[src/rtl/instr_fetch_unit.sv]
// ---------------------------------------------------------------------------
// instr_fetch_unit
//   Instruction fetch front end. It issues word-aligned fetches to an
//   in-order instruction memory and buffers the returned words in a 2-entry
//   FIFO that feeds the decode stage. Redirects (branch/jump) flush the FIFO
//   and discard the responses still in flight for the old stream.
//
//   Optional build macro: IFU_ILLEGAL_CHECK_EN
//     defined   -> id_illegal flags a head word whose low two bits are not 2'b11
//     undefined -> id_illegal is tied low and no check logic is built
//
// Ports
//   clk, rst_n        clock (rising edge), asynchronous active-low reset
//   imem_req/addr     fetch request and word-aligned address (out)
//   imem_gnt          request accepted this cycle (in)
//   imem_rvalid/rdata in-order fetch response (in)
//   redirect_valid/pc restart the fetch stream at redirect_pc (in)
//   id_valid/ready    decode handshake; id_instr/id_pc/id_illegal from FIFO head
// ---------------------------------------------------------------------------
module instr_fetch_unit #(
  parameter logic [31:0] RESET_PC = 32'h0000_0000
) (
  input  logic        clk,
  input  logic        rst_n,
  output logic        imem_req,
  output logic [31:0] imem_addr,
  input  logic        imem_gnt,
  input  logic        imem_rvalid,
  input  logic [31:0] imem_rdata,
  input  logic        redirect_valid,
  input  logic [31:0] redirect_pc,
  output logic        id_valid,
  input  logic        id_ready,
  output logic [31:0] id_instr,
  output logic [31:0] id_pc,
  output logic        id_illegal
);

  localparam int DEPTH = 2;

  typedef struct packed {
    logic [31:0] instr;
    logic [31:0] pc;
  } ent_t;

  // Request enable: keeps imem_req low until the first edge after reset.
  logic        en_q;
  logic [31:0] pc_q, pc_d;
  // Requests granted but not yet answered (including ones to be killed).
  logic [1:0]  out_q, out_d;
  // Number of upcoming responses that belong to a redirected-away stream.
  logic [1:0]  kill_q, kill_d;
  // PCs captured at grant, consumed in order as responses come back.
  logic [31:0] pcq_q [DEPTH];
  logic        pcq_wr_q, pcq_rd_q;
  // Decode-side instruction FIFO.
  ent_t        fifo_q [DEPTH];
  logic        fifo_wr_q, fifo_rd_q;
  logic [1:0]  cnt_q, cnt_d;

  logic        gnt, rsp, push, pop;
  logic [2:0]  credit;
  ent_t        head;

  // Handshake events --------------------------------------------------------
  // A response with nothing outstanding is spurious and ignored.
  assign rsp  = imem_rvalid && (out_q != 2'd0);
  assign gnt  = imem_req && imem_gnt;
  assign pop  = id_valid && id_ready;
  // Responses on a redirect cycle or while stale ones remain are dropped.
  assign push = rsp && !redirect_valid && (kill_q == 2'd0);

  // Credit counts every slot that a response could still occupy, so the FIFO
  // can never overflow. The pop term lets a draining decode stage keep the
  // request going in the same cycle (id_ready -> imem_req is combinational).
  assign credit   = {1'b0, out_q} + {1'b0, cnt_q} - {2'b00, pop};
  assign imem_req = en_q && !redirect_valid && (credit < 3'(DEPTH));
  assign imem_addr = pc_q;

  // Decode outputs ----------------------------------------------------------
  assign head     = fifo_q[fifo_rd_q];
  assign id_valid = (cnt_q != 2'd0) && !redirect_valid;
  assign id_instr = head.instr;
  assign id_pc    = head.pc;

`ifdef IFU_ILLEGAL_CHECK_EN
  // Only 32-bit encodings (low bits 2'b11) are legal; the word still goes
  // to decode so the exception can be raised there with the right PC.
  assign id_illegal = (cnt_q != 2'd0) && (head.instr[1:0] != 2'b11);
`else
  assign id_illegal = 1'b0;
`endif

  // Next-state --------------------------------------------------------------
  always_comb begin
    pc_d   = pc_q;
    out_d  = out_q + {1'b0, gnt} - {1'b0, rsp};
    kill_d = kill_q;
    cnt_d  = cnt_q + {1'b0, push} - {1'b0, pop};

    if (redirect_valid) begin
      // Masking keeps the address word-aligned regardless of the low bits.
      pc_d   = redirect_pc & ~32'h3;
      // Everything still in flight after this cycle is stale; a response
      // arriving now is already accounted for by dropping it here.
      kill_d = out_q - {1'b0, rsp};
      cnt_d  = 2'd0;
    end else begin
      if (gnt) pc_d = pc_q + 32'd4;
      if (rsp && (kill_q != 2'd0)) kill_d = kill_q - 2'd1;
    end
  end

  // State -------------------------------------------------------------------
  always_ff @(posedge clk or negedge rst_n) begin
    if (!rst_n) begin
      en_q      <= 1'b0;
      pc_q      <= RESET_PC;
      out_q     <= 2'd0;
      kill_q    <= 2'd0;
      cnt_q     <= 2'd0;
      pcq_wr_q  <= 1'b0;
      pcq_rd_q  <= 1'b0;
      fifo_wr_q <= 1'b0;
      fifo_rd_q <= 1'b0;
      for (int i = 0; i < DEPTH; i++) begin
        pcq_q[i]  <= '0;
        fifo_q[i] <= '0;
      end
    end else begin
      en_q   <= 1'b1;
      pc_q   <= pc_d;
      out_q  <= out_d;
      kill_q <= kill_d;
      cnt_q  <= cnt_d;

      // The PC queue tracks every outstanding request, killed or not, so it
      // is never flushed: stale entries retire as their responses return.
      if (gnt) begin
        pcq_q[pcq_wr_q] <= pc_q;
        pcq_wr_q        <= ~pcq_wr_q;
      end
      if (rsp) pcq_rd_q <= ~pcq_rd_q;

      if (redirect_valid) begin
        fifo_wr_q <= 1'b0;
        fifo_rd_q <= 1'b0;
      end else begin
        if (push) begin
          fifo_q[fifo_wr_q] <= {imem_rdata, pcq_q[pcq_rd_q]};
          fifo_wr_q         <= ~fifo_wr_q;
        end
        if (pop) fifo_rd_q <= ~fifo_rd_q;
      end
    end
  end

endmodule

[config.mk]
export PLATFORM = asap7
export DESIGN_NAME = instr_fetch_unit
export DESIGN_NICKNAME = d
export VERILOG_FILES = /design/src/rtl/instr_fetch_unit.sv
export SDC_FILE = /design/constraint.sdc
export NUM_CORES = 1
export LEC_CHECK = 0
export BUFFER_PORTS_ARGS = -buffer_cell BUFx3_ASAP7_75t_R
export CAP_MARGIN = 25
export CORE_MARGIN = 1
export CORE_UTILIZATION = 63
export CORNER = BC
export DETAILED_ROUTE_END_ITERATION = 8
export GPL_TIMING_DRIVEN = 1
export PLACE_DENSITY_LB_ADDON = 0.25
export SYNTH_ARGS = -nofsm -noshare
export SYNTH_HDL_FRONTEND = slang
export SYNTH_SLANG_ARGS = --single-unit
[constraint.sdc]
# times in ps, capacitances in fF
create_clock -name clk -period 550 [get_ports clk]
set_clock_uncertainty 15 [all_clocks]
set_input_delay 82.5 -clock clk [delete_from_list [all_inputs] [get_ports clk]]
set_output_delay 82.5 -clock clk [all_outputs]
set_load 2 [all_outputs]
**Word-level counts from Yosys, hierarchy flattened**

Cells that the tools add are included.

- Flip-flop bits (word level): 235
- Latch bits: 0
- RAM bits: 0
- ROM bits: 0
- Output and inout bits: 99
- Memories: 0

- Add/subtract/negate cells: 9
- $mul: 0
- Divide/modulo/power cells: 0
- $lt $le $gt $ge: 7
- Eq/ne operators: 0
- Shifts and indexed selects: 0
- Mux-type cells: 21
- Bitwise operators: 9
- Reductions and logical operators: 21

Operators with widths:

| operator | number |
|---|---|
| $mux 64 | 4 |
| $mux 32 | 6 |
| $bwmux 128 | 1 |
| $bwmux 64 | 1 |
| $demux 64 s1 | 1 |
| $add 32x3->32 const B | 1 |
| $demux 32 s1 | 1 |
| $reduce_bool 2->1 | 7 |
| $logic_and 1x1->1 | 11 |
| $ge 2x2->1 const B | 4 |
| $not 1->2 | 4 |
| $mux 2 | 3 |
| $sub 2x1->2 | 3 |
| $not 1->1 | 5 |
| $add 2x1->2 | 2 |
| $lt 2x1->1 const B | 2 |
| $mux 1 | 4 |
| $add 2x2->3 | 1 |
| $lt 3x2->1 const B | 1 |
| $sub 3x1->3 | 1 |
| $logic_not 2->1 | 1 |
| $reduce_and 2->1 | 1 |
| $sub 2x1->2 const B | 1 |
| $logic_not 1->1 | 1 |

**Logic depth before layout (Yosys ltp)**

Gate-level depths: netlist of the first run.

- Depth after elaboration: 9
- Mapped depth: 9

**Worst setup path before layout of the first run**

OpenSTA, ideal clock, no wires.

- Path kind: input-to-reg
- Start point: in id_ready
- End point: reg pcq_q[10] (netlist bit)
- Setup time: 14.6 ps
- Data arrival time: 254.0 ps
- Slack: 266.4 ps
- Stages on the path: 9
- Cells stage by stage: BUFx2 -> OA21x2 -> OA211x2 -> NAND2x1 -> OR3x1 -> BUFx2 -> NOR2x1 -> BUFx3 -> OA21x2

- Cells in the longest elaborated chain, start to end: 5

Ends and longest elaborated chain:

| element | line | text |
|---|---|---|
| start: declaration | 33 | `input logic id_ready,` |
| $logic_and 1x1->1 | 69 | `assign pop = id_valid && id_ready;` |
| $sub 3x1->3 | 76 | `assign credit = {1'b0, out_q} + {1'b0, cnt_q} - {2'b00, pop};` |
| $lt 3x2->1 | 77 | `assign imem_req = en_q && !redirect_valid && (credit < 3'(DEPTH));` |
| $logic_and 1x1->1 | 77 |  |
| $logic_and 1x1->1 | 68 | `assign gnt = imem_req && imem_gnt;` |
| end signal: indexed assignment | 140 | `pcq_q[pcq_wr_q] <= pc_q;` |
| end: declaration | 54 | `logic [31:0] pcq_q [DEPTH];` |

No other way between the ends.
A chain may end at the register's enable or synchronous reset.

**Worst setup path in the final report of the first run**

- Start point: in redirect_valid
- End point: out imem_req

- Cells in the longest elaborated chain, start to end: 6
- Elaborated cells between the ends (all ways): 7
- Those cells by class: add/sub: 1; order compare: 1; reduce/logical: 5

Ends and longest elaborated chain:

| element | line | text |
|---|---|---|
| start: declaration | 30 | `input logic redirect_valid,` |
| $logic_not 1->1 (*) | 77, 82 |  |
| $logic_and 1x1->1 | 82 | `assign id_valid = (cnt_q != 2'd0) && !redirect_valid;` |
| $logic_and 1x1->1 | 69 |  |
| $sub 3x1->3 | 76 |  |
| $lt 3x2->1 | 77 |  |
| $logic_and 1x1->1 (*) | 77 |  |
| end: declaration | 25 | `output logic imem_req,` |

Mark *: on every way between the ends. The rest lies on a longest branch, timed or not.

==> metrics, run 1 <==
Worst path most repeated cell=BUFx3; post-DR wirelength/cell=1.83 um; post-synthesis async set-or-reset flop share=1.00; Vias/cell=6.95; io pins=169; Crit Path Category=in -> out; initial core utilization=0.638; M4 Track Usage GR=0.0265; Die H=18.3 um; global-route wire length before repair=5020 um; GRT Overall Usage=0.108; Longest Clk Path Bufs=3; CTS Buf Count=26; largest net degree at the start of global routing=106; final wirelength=3060 um; CP top delay family=buffers and inverters; Internal Power=2.04 mW; Crit. End Element=output pin; WP data required=453 ps; RSZ-0062 raised after global routing=false; M2 Use GR=0.291; DRT Pass-1 Iters=4; Iter 0 DRT Violations=306; CP max-delay cell=INVx1; synth unique cells=33; dominant synthesized flop cell=DFFASRHQNx1; Clk pin slew, worst setup/hold paths=12 ps; CTS Hold Bufs=0; crit path max fanout=38; post-route minimum period=397 ps; commonest non-fill, non-tap cell in the layout=TIEHIx1; area growth from synthesis to layout=18.0%; worst hold path type=in -> async; share of cells above drive strength 1=0.246; GR Overflow Total=0; antenna cells=0; Layout Nets=1602; Netlist Area Pre-Place=168 um^2; Flop pwr share=0.411; final setup violation count=0; Final period util=0.721; Power Total=3.05 mW; synth warn=1; Clock power frac=0.178; largest stage delay on the critical path=65 ps; FF+latch count, synth=225; chip width=18.3 um; Post-Synthesis Cells=1188; post-CTS resize count=0; core area=263 um^2; Worst-Margin Slew=203 ps; port bufs=161; GP Congestion=0.532; total die area=336 um^2; final slew viol count=0; Net Sw Power=1.01 mW; global route hottest layer=M2; switch share=0.331; number of global-route vias before repair=10451; root buffer cell=BUFx4; Max Cap Viol=0; Setup Total Neg Slack=0 ps; syn avg cell area=0.141 um^2; # DRC=0; Combinational Power Share=0.411; Max transition margin=0.365; clock sink count=225; via count=11619; status=finished clean; TritonCTS clock tree=built; Rows=60; Critical Path AT=299 ps; crit path cell chain=BUFx3 > INVx1 > AND5x1 > OA21x2 > NOR2x1 > AND2x2 > BUFx3; Startpoint Class=input port; postcts setup bufs=0; worst vdd ir=0.00840 V; most frequent cells in the layout=TIEHIx1, DFFASRHQNx1, AO21x1; Final Hold Vio Count=0; Max H-tree Level=1; PwrDens=15400 nW/um^2; GR Layer Usage M3=0.201; worst reg2reg setup slack=229 ps; Crit path buffers/inverters=3; P_leak=92.8 nW; placed wire-length estimate=2120 um; worst-skew pair later-pin latency=73 ps; register area share after synthesis=0.508; fmax=2520 MHz; post-route ant nets=0
## state kept, by name, summed over array words and instances, names as in the netlist
| name | cells |
|---|---|
| pcq_wr_q | 1 |
| cnt_q | 2 |
| fifo_rd_q | 1 |
| out_q | 2 |
| fifo_q | 124 |
| fifo_wr_q | 1 |
| pcq_q | 60 |
| kill_q | 2 |
| en_q | 1 |
| imem_addr | 30 |
| pcq_rd_q | 1 |
## path summary, 6_finish.rpt
check                              endpoint            from  cells after the start
max in group asynchronous        fifo_q[35]           rst_n                      2
worst min-delay path             fifo_q[36]           rst_n                      1
min in group clk                fifo_q[123]  imem_rdata[27]                      2
worst max register to register    pcq_q[39]        out_q[0]                      8
worst min register to register    pcq_q[36]       pcq_q[36]                      1
worst max-delay path               imem_req  redirect_valid                      7
## Yosys cell counts, types with 6 or more instances
cell type,count,area share
DFFASRHQNx1,225,0.51
OR4x1,11,0.0067
AOI21x1,34,0.024
AND4x1,6,0.0036
BUFx3,12,0.0062
OA21x2,125,0.076
AO32x1,17,0.012
AND2x2,7,0.0036
AND3x1,33,0.017
NAND2x1,97,0.051
INVx1,137,0.036
OR2x2,6,0.0031
AO221x1,7,0.0061
BUFx2,80,0.035
AO21x1,173,0.090
NOR2x1,139,0.072
OR3x1,47,0.024
## final cells by class
cell class	count	area, um^2
timing repair buffer	180	16.2
multi-input combinational	731	69.8
fill	1336	65.1
sequential	225	85.3
tie	231	10.1
clock inverter	2	0.146
inverter	137	5.99
clock buffer	45	7.12
tap	120	3.50
## power groups by stage
stage | sequential (mW) | combinational [mW] | clock, mW
floorplan | 1.23 | 1.01 | 0
global placement | 1.26 | 1.24 | 0
detailed placement | 1.27 | 1.25 | 0
CTS | 1.25 | 1.26 | 0.547
global route | 1.27 | 1.32 | 0.567
finish | 1.25 | 1.26 | 0.544
## per-stage QoR
step / setup WS [ps] / instance area, um^2 / hold WS, ps / std cells / utilization
CTS: 162 / 198 / 5.40 / 1671 / 0.753
global route: 146 / 198 / 3.46 / 1671 / 0.753
detailed placement: 139 / 191 / 25.0 / 1624 / 0.725
finish: 153 / 198 / 2.83 / 1671 / 0.753
global placement: 140 / 191 / 24.6 / 1624 / 0.725
floorplan: 266 / 178 / 23.4 / 1417 / -
## kinds of logic (layout without fill, tap and decap cells)
kind of cell,Yosys count,after routing,synth area share
flip-flops,225,225,0.508
AO/OA/AOI/OAI,372,372,0.221
buffers and inverters,230,364,0.0775
AND/OR/NAND/NOR,354,354,0.188
XOR/XNOR,5,5,0.00477
other,2,231,0.000521
## per-layer routing
layer / wire (um) / up-vias
M1: - / 4375
M2: 1110 / 6264
M3: 1420 / 885
M4: 439 / 95
M5: 81 / 0
M6: 0 / 0
M7: 0 / -
## worst reg2reg max path: cells and delay by family (launching register included)
family | cells | stage delay, ps
and+or+nand+nor | 3 | 112
buffers and inverters | 3 | 81
DFF | 1 | 66
AOI/OAI and AO/OA | 2 | 39
Power figures use the tool's default switching activity.
==> run 2: changes to the inputs <==
--- a/config.mk
+++ b/config.mk
@@ -8,7 +8,7 @@
 export BUFFER_PORTS_ARGS = -buffer_cell BUFx3_ASAP7_75t_R
 export CAP_MARGIN = 25
 export CORE_MARGIN = 1
-export CORE_UTILIZATION = 63
+export CORE_UTILIZATION = 59
 export CORNER = BC
 export DETAILED_ROUTE_END_ITERATION = 8
 export GPL_TIMING_DRIVEN = 1
==> constraint.sdc (replaced) <==
# times in ps, capacitances in fF
create_clock -name clk -period 400 [get_ports clk]
set_clock_uncertainty 15 [all_clocks]
set_input_delay 60 -clock clk [delete_from_list [all_inputs] [get_ports clk]]
set_output_delay 60 -clock clk [all_outputs]
set_load 2 [all_outputs]
==> run 2 against run 1 <==
Net effect: global-route usage about the same; combinational power increased by 38%; hold slack got worse by 0.37 ps; design area increased by 4.4%; critical endpoint is now id_pc[16]; register-to-register slack got worse by 130 ps.
==> metrics, run 2 (synthesis results as in run 1) <==
status=finished clean; Crit. End Element=output pin; worst-skew pair later-pin latency=72 ps; share of cells above drive strength 1=0.296; WP data required=325 ps; core area=281 um^2; Crit Path Category=reg -> out; post-CTS resize count=0; Iter 0 DRT Violations=315; reg2reg start=imem_addr[2]; io pins=169; reg2reg path depth=6; post-route ant nets=0; # DRC=0; Max transition margin=0.458; Final period util=0.851; root buffer cell=BUFx4; RSZ-0062 raised after global routing=false; Die H=18.9 um; Largest Register=fifo_q; initial core utilization=0.597; chip width=18.9 um; Vias/cell=6.76; Critical Path AT=265 ps; worst reg2reg setup slack=103 ps; DRT Pass-1 Iters=5; most frequent cells in the layout=TIEHIx1, DFFASRHQNx1, AO21x1, BUFx3, NOR2x1; hold-critical path depth=4; largest stage delay on the critical path=76 ps; post-route cell area=207 um^2; antenna cells=0; Layout Nets=1714; global-route wire length before repair=5280 um; Max H-tree Level=1; TritonCTS clock tree=built; switch share=0.329; CP max-delay cell=DFFASRHQNx1; Worst-Margin Slew=174 ps; CTS Buf Count=25; worst hold path type=in -> reg; GRT Overall Usage=0.109; final setup violation count=0; Internal Power=2.85 mW; min-delay src=imem_rvalid; GP Congestion=0.541; fmax=2940 MHz; placed wire-length estimate=2150 um; Net Sw Power=1.40 mW; port bufs=161; commonest non-fill, non-tap cell in the layout=TIEHIx1; Rows=62; RR Endpoint=imem_addr[30]; clock sink count=225; CP top delay family=flip-flops; P_leak=98.0 nW; final slew viol count=0; via count=12072; final wirelength=3190 um; crit path cell chain=BUFx6f > NAND2x1 > OA21x2 > BUFx3; Startpoint Class=flip-flop; largest net degree at the start of global routing=64; Clock power frac=0.181; Flop pwr share=0.409; Final Hold Vio Count=0; Min-Delay Endpoint=out_q[1]; post-DR wirelength/cell=1.79 um; Crit path buffers/inverters=2; worst vdd ir=0.00770 V; Combinational Power Share=0.410; number of global-route vias before repair=10827; crit path max fanout=51; post-placement cell area=191 um^2; GR Overflow Total=0; postcts setup bufs=0; Max Cap Viol=0; Longest Clk Path Bufs=3; Setup Total Neg Slack=0 ps; fillers=1386; PwrDens=20500 nW/um^2; post-route minimum period=340 ps; max reg flops=124; Clk pin slew, worst setup/hold paths=13 ps; total die area=356 um^2; area growth from synthesis to layout=23.1%
run 2: cell count changes in the layout (fill, tap and decap cells not counted), sizes merged:
cell  delta
BUF    +112
INV      -1
run 2: through the flow:
| stage | utilization | instances | power (mW) | hold slack, ps | worst slack, ps |
|---|---|---|---|---|---|
| after floorplan | - | 1417 | 3.08 | 23.4 | 139 |
| after global placement | 0.681 | 1631 | 3.44 | 24.6 | 94.7 |
| after detailed placement | 0.681 | 1631 | 3.47 | 24.9 | 92.1 |
| after CTS | 0.735 | 1785 | 4.25 | 0.656 | 68.4 |
| after global routing | 0.736 | 1786 | 4.39 | 0.120 | 52.4 |
| final | 0.736 | 1786 | 4.25 | 2.46 | 59.8 |
run 2: timing repair:
action | in CTS | in global routing
hold buffers | 109 | 1
endpoints found under the setup margin | 0 | 0
hold endpoints to repair | 149 | 1
run 2: power groups by stage:
stage | clock network [mW] | registers (mW) | logic, mW
floorplan | 0 | 1.69 | 1.39
global placement | 0 | 1.75 | 1.69
detailed placement | 0 | 1.76 | 1.71
CTS | 0.773 | 1.74 | 1.74
global route | 0.801 | 1.76 | 1.83
finish | 0.770 | 1.74 | 1.74
run 2: metal layers:
metal / track usage / vias up / wire, um
M7: 0 / - / 0
M6: 0 / 0 / 0
M5: 0.0212 / 0 / 80
M4: 0.0242 / 98 / 427
M3: 0.205 / 911 / 1480
M2: 0.287 / 6465 / 1200
M1: - / 4598 / -
run 2: how the worst max path moves through the flow:
stage	startpoint	endpoint	cells after the start
final	fifo_rd_q	id_pc[16]	4
after floorplan	id_ready	pcq_q[10]	9
after CTS	fifo_rd_q	id_instr[25]	4
after global placement	redirect_valid	pcq_q[3]	9
after detailed placement	redirect_valid	pcq_q[2]	9
after global routing	fifo_rd_q	id_instr[30]	4
run 2: area by class of cell:
cell class              instances  area, um^2  share of cell area
repair buffers                293        24.6               0.119
clock inverters                 1      0.0729            0.000352
well taps                     124        3.62              0.0175
tie cells                     231        10.1              0.0489
clock buffers                  44        7.36              0.0356
flip-flops and latches        225        85.3               0.412
inverters                     137        5.99              0.0290
multi-input cells             731        69.8               0.338
run 2: tightest hold or removal path: stages:
cell     delay [ps]
BUFx2            10
BUFx3            13
AO21x1           13
NAND2x1           6
==> run 3: changes to the inputs <==
==> constraint.sdc (replaced) <==
# times in ps, capacitances in fF
create_clock -name clk -period 400 [get_ports clk]
set_clock_uncertainty 15 [all_clocks]
set_input_delay 60 -clock clk [delete_from_list [all_inputs] [get_ports clk]]
set_output_delay 60 -clock clk [all_outputs]
set_load 10 [all_outputs]
==> run 3 against run 2 <==
Net effect: the run now ends with hold timing unresolved; die area is the same; critical path depth is the same; register-to-register slack lost 7 ps; sequential power is essentially flat; fmax shrank 4.0%; clock power shrank 0.8%; design area grew 0.42%.
==> metrics, run 3 (synthesis results as in run 1) <==
RSZ-0062 raised after global routing=false; Longest Clk Path Bufs=3; post-route ant nets=0; Rows=62; PwrDens=22700 nW/um^2; P_leak=98.9 nW; worst vdd ir=0.00990 V; post-route minimum period=354 ps; GP Congestion=0.537; area growth from synthesis to layout=23.6%; crit path cell chain=BUFx6f > NAND2x1 > OA21x2 > BUFx3; Max H-tree Level=1; CP max-delay cell=DFFASRHQNx1; failing checks=hold timing; largest stage delay on the critical path=60 ps; chip width=18.9 um; via count=12111; root buffer cell=BUFx4; final slew viol count=0; final setup violation count=0; Die H=18.9 um; GRT Overall Usage=0.109; antenna cells=0; initial core utilization=0.597; Largest Register=fifo_q; Layout Nets=1719; Power Total=4.72 mW; port bufs=161; TritonCTS clock tree=built; Vias/cell=6.76; post-CTS resize count=0; worst hold path type=in -> async; GR Overflow Total=0; DRT Pass-1 Iters=4; most frequent cells in the layout=TIEHIx1, DFFASRHQNx1, BUFx3; Worst-Margin Slew=210 ps; fillers=1382; io pins=169; CTS Buf Count=26; largest net degree at the start of global routing=69; Critical Path AT=279 ps; clock sink count=225; fmax=2820 MHz; Final period util=0.886; commonest non-fill, non-tap cell in the layout=TIEHIx1; Setup Total Neg Slack=0 ps; CP top delay family=flip-flops; Clk pin slew, worst setup/hold paths=12 ps; Crit path buffers/inverters=2; max reg flops=124; Final Hold Vio Count=1; Iter 0 DRT Violations=277; worst-skew pair later-pin latency=73 ps; Crit Path Category=reg -> out; Startpoint Class=flip-flop; Max Cap Viol=0; global-route wire length before repair=5290 um; total die area=356 um^2; Hold Worst Slack=-12.5 ps; Crit. End Element=output pin; WP data required=325 ps; # DRC=0; share of cells above drive strength 1=0.298; status=finished, violations left; placed wire-length estimate=2200 um; final wirelength=3220 um; core area=281 um^2; post-DR wirelength/cell=1.80 um; Max transition margin=0.344; crit path max fanout=66; number of global-route vias before repair=10856
==> run 3: changes by cell type in the layout (fill, tap and decap cells not counted) <==
cell | before | now
BUFx12 | 5 | 4
BUFx2 | 114 | 117
BUFx24 | 0 | 2
BUFx3 | 173 | 176
BUFx6f | 9 | 7
INVx3 | 1 | 0
INVx5 | 0 | 1
==> run 3: final cells by class <==
type	instances	area (um^2)	share of cell area
Sequential cell	225	85.3	0.411
Tap cell	124	3.62	0.0174
Multi-Input combinational cell	731	69.8	0.336
Inverter	137	5.99	0.0289
Clock inverter	1	0.102	0.000491
Clock buffer	45	7.28	0.0350
Tie cell	231	10.1	0.0487
Timing Repair Buffer	297	25.5	0.123
==> run 3: worst paths after layout <==
path / startpoint / to / slack (ps) / cells past startpoint
hold / removal: rst_n / imem_addr[4] / -12 / 2
setup / recovery: fifo_rd_q / id_instr[26] / 46 / 4
hold reg to reg: pcq_q[57] / pcq_q[57] / 25 / 1
max in group asynchronous: rst_n / fifo_q[46] / 257 / 3
setup reg to reg: out_q[0] / pcq_q[41] / 97 / 8
min in group clk: redirect_valid / cnt_q[0] / 5 / 3
==> run 3: repair_timing <==
action,in CTS,in global routing
endpoints found under the hold margin,103,4
hold buffers,107,4
setup buffers,0,0
==> run 3: per-stage QoR <==
step                setup WS, ps  instance area, um^2   util  cells
floorplan                    139                  178      -   1417
global placement            76.5                  192  0.684   1634
detailed placement          76.0                  192  0.684   1634
CTS                         62.8                  207  0.738   1787
global route                42.4                  208  0.739   1791
finish                      45.7                  208  0.739   1791
==> run 3: report_power, final <==
part	switching (mW)	total, mW	internal, mW
logic	1.24	2.22	0.981
registers	0.325	1.74	1.41
clock network	0.298	0.764	0.465
total	1.86	4.72	2.86
==> run 3: worst reg2reg max path: stages, from the launching register on <==
cell	delay, ps
DFFASRHQNx1	64
INVx1	24
AND5x1	31
OA21x2	22
NOR3x1	18
BUFx3	31
NAND2x1	19
BUFx3	47
AOI21x1	21
==> run 3: routing by layer <==
| metal | wire [um] | part of all wire | global-route usage | vias up |
|---|---|---|---|---|
| M7 | 0 | 0 | 0 | - |
| M6 | 0 | 0 | 0 | 0 |
| M5 | 80 | 0.025 | 0.0209 | 0 |
| M4 | 443 | 0.14 | 0.0286 | 97 |
| M3 | 1520 | 0.47 | 0.211 | 864 |
| M2 | 1180 | 0.37 | 0.280 | 6542 |
| M1 | - | - | - | 4608 |
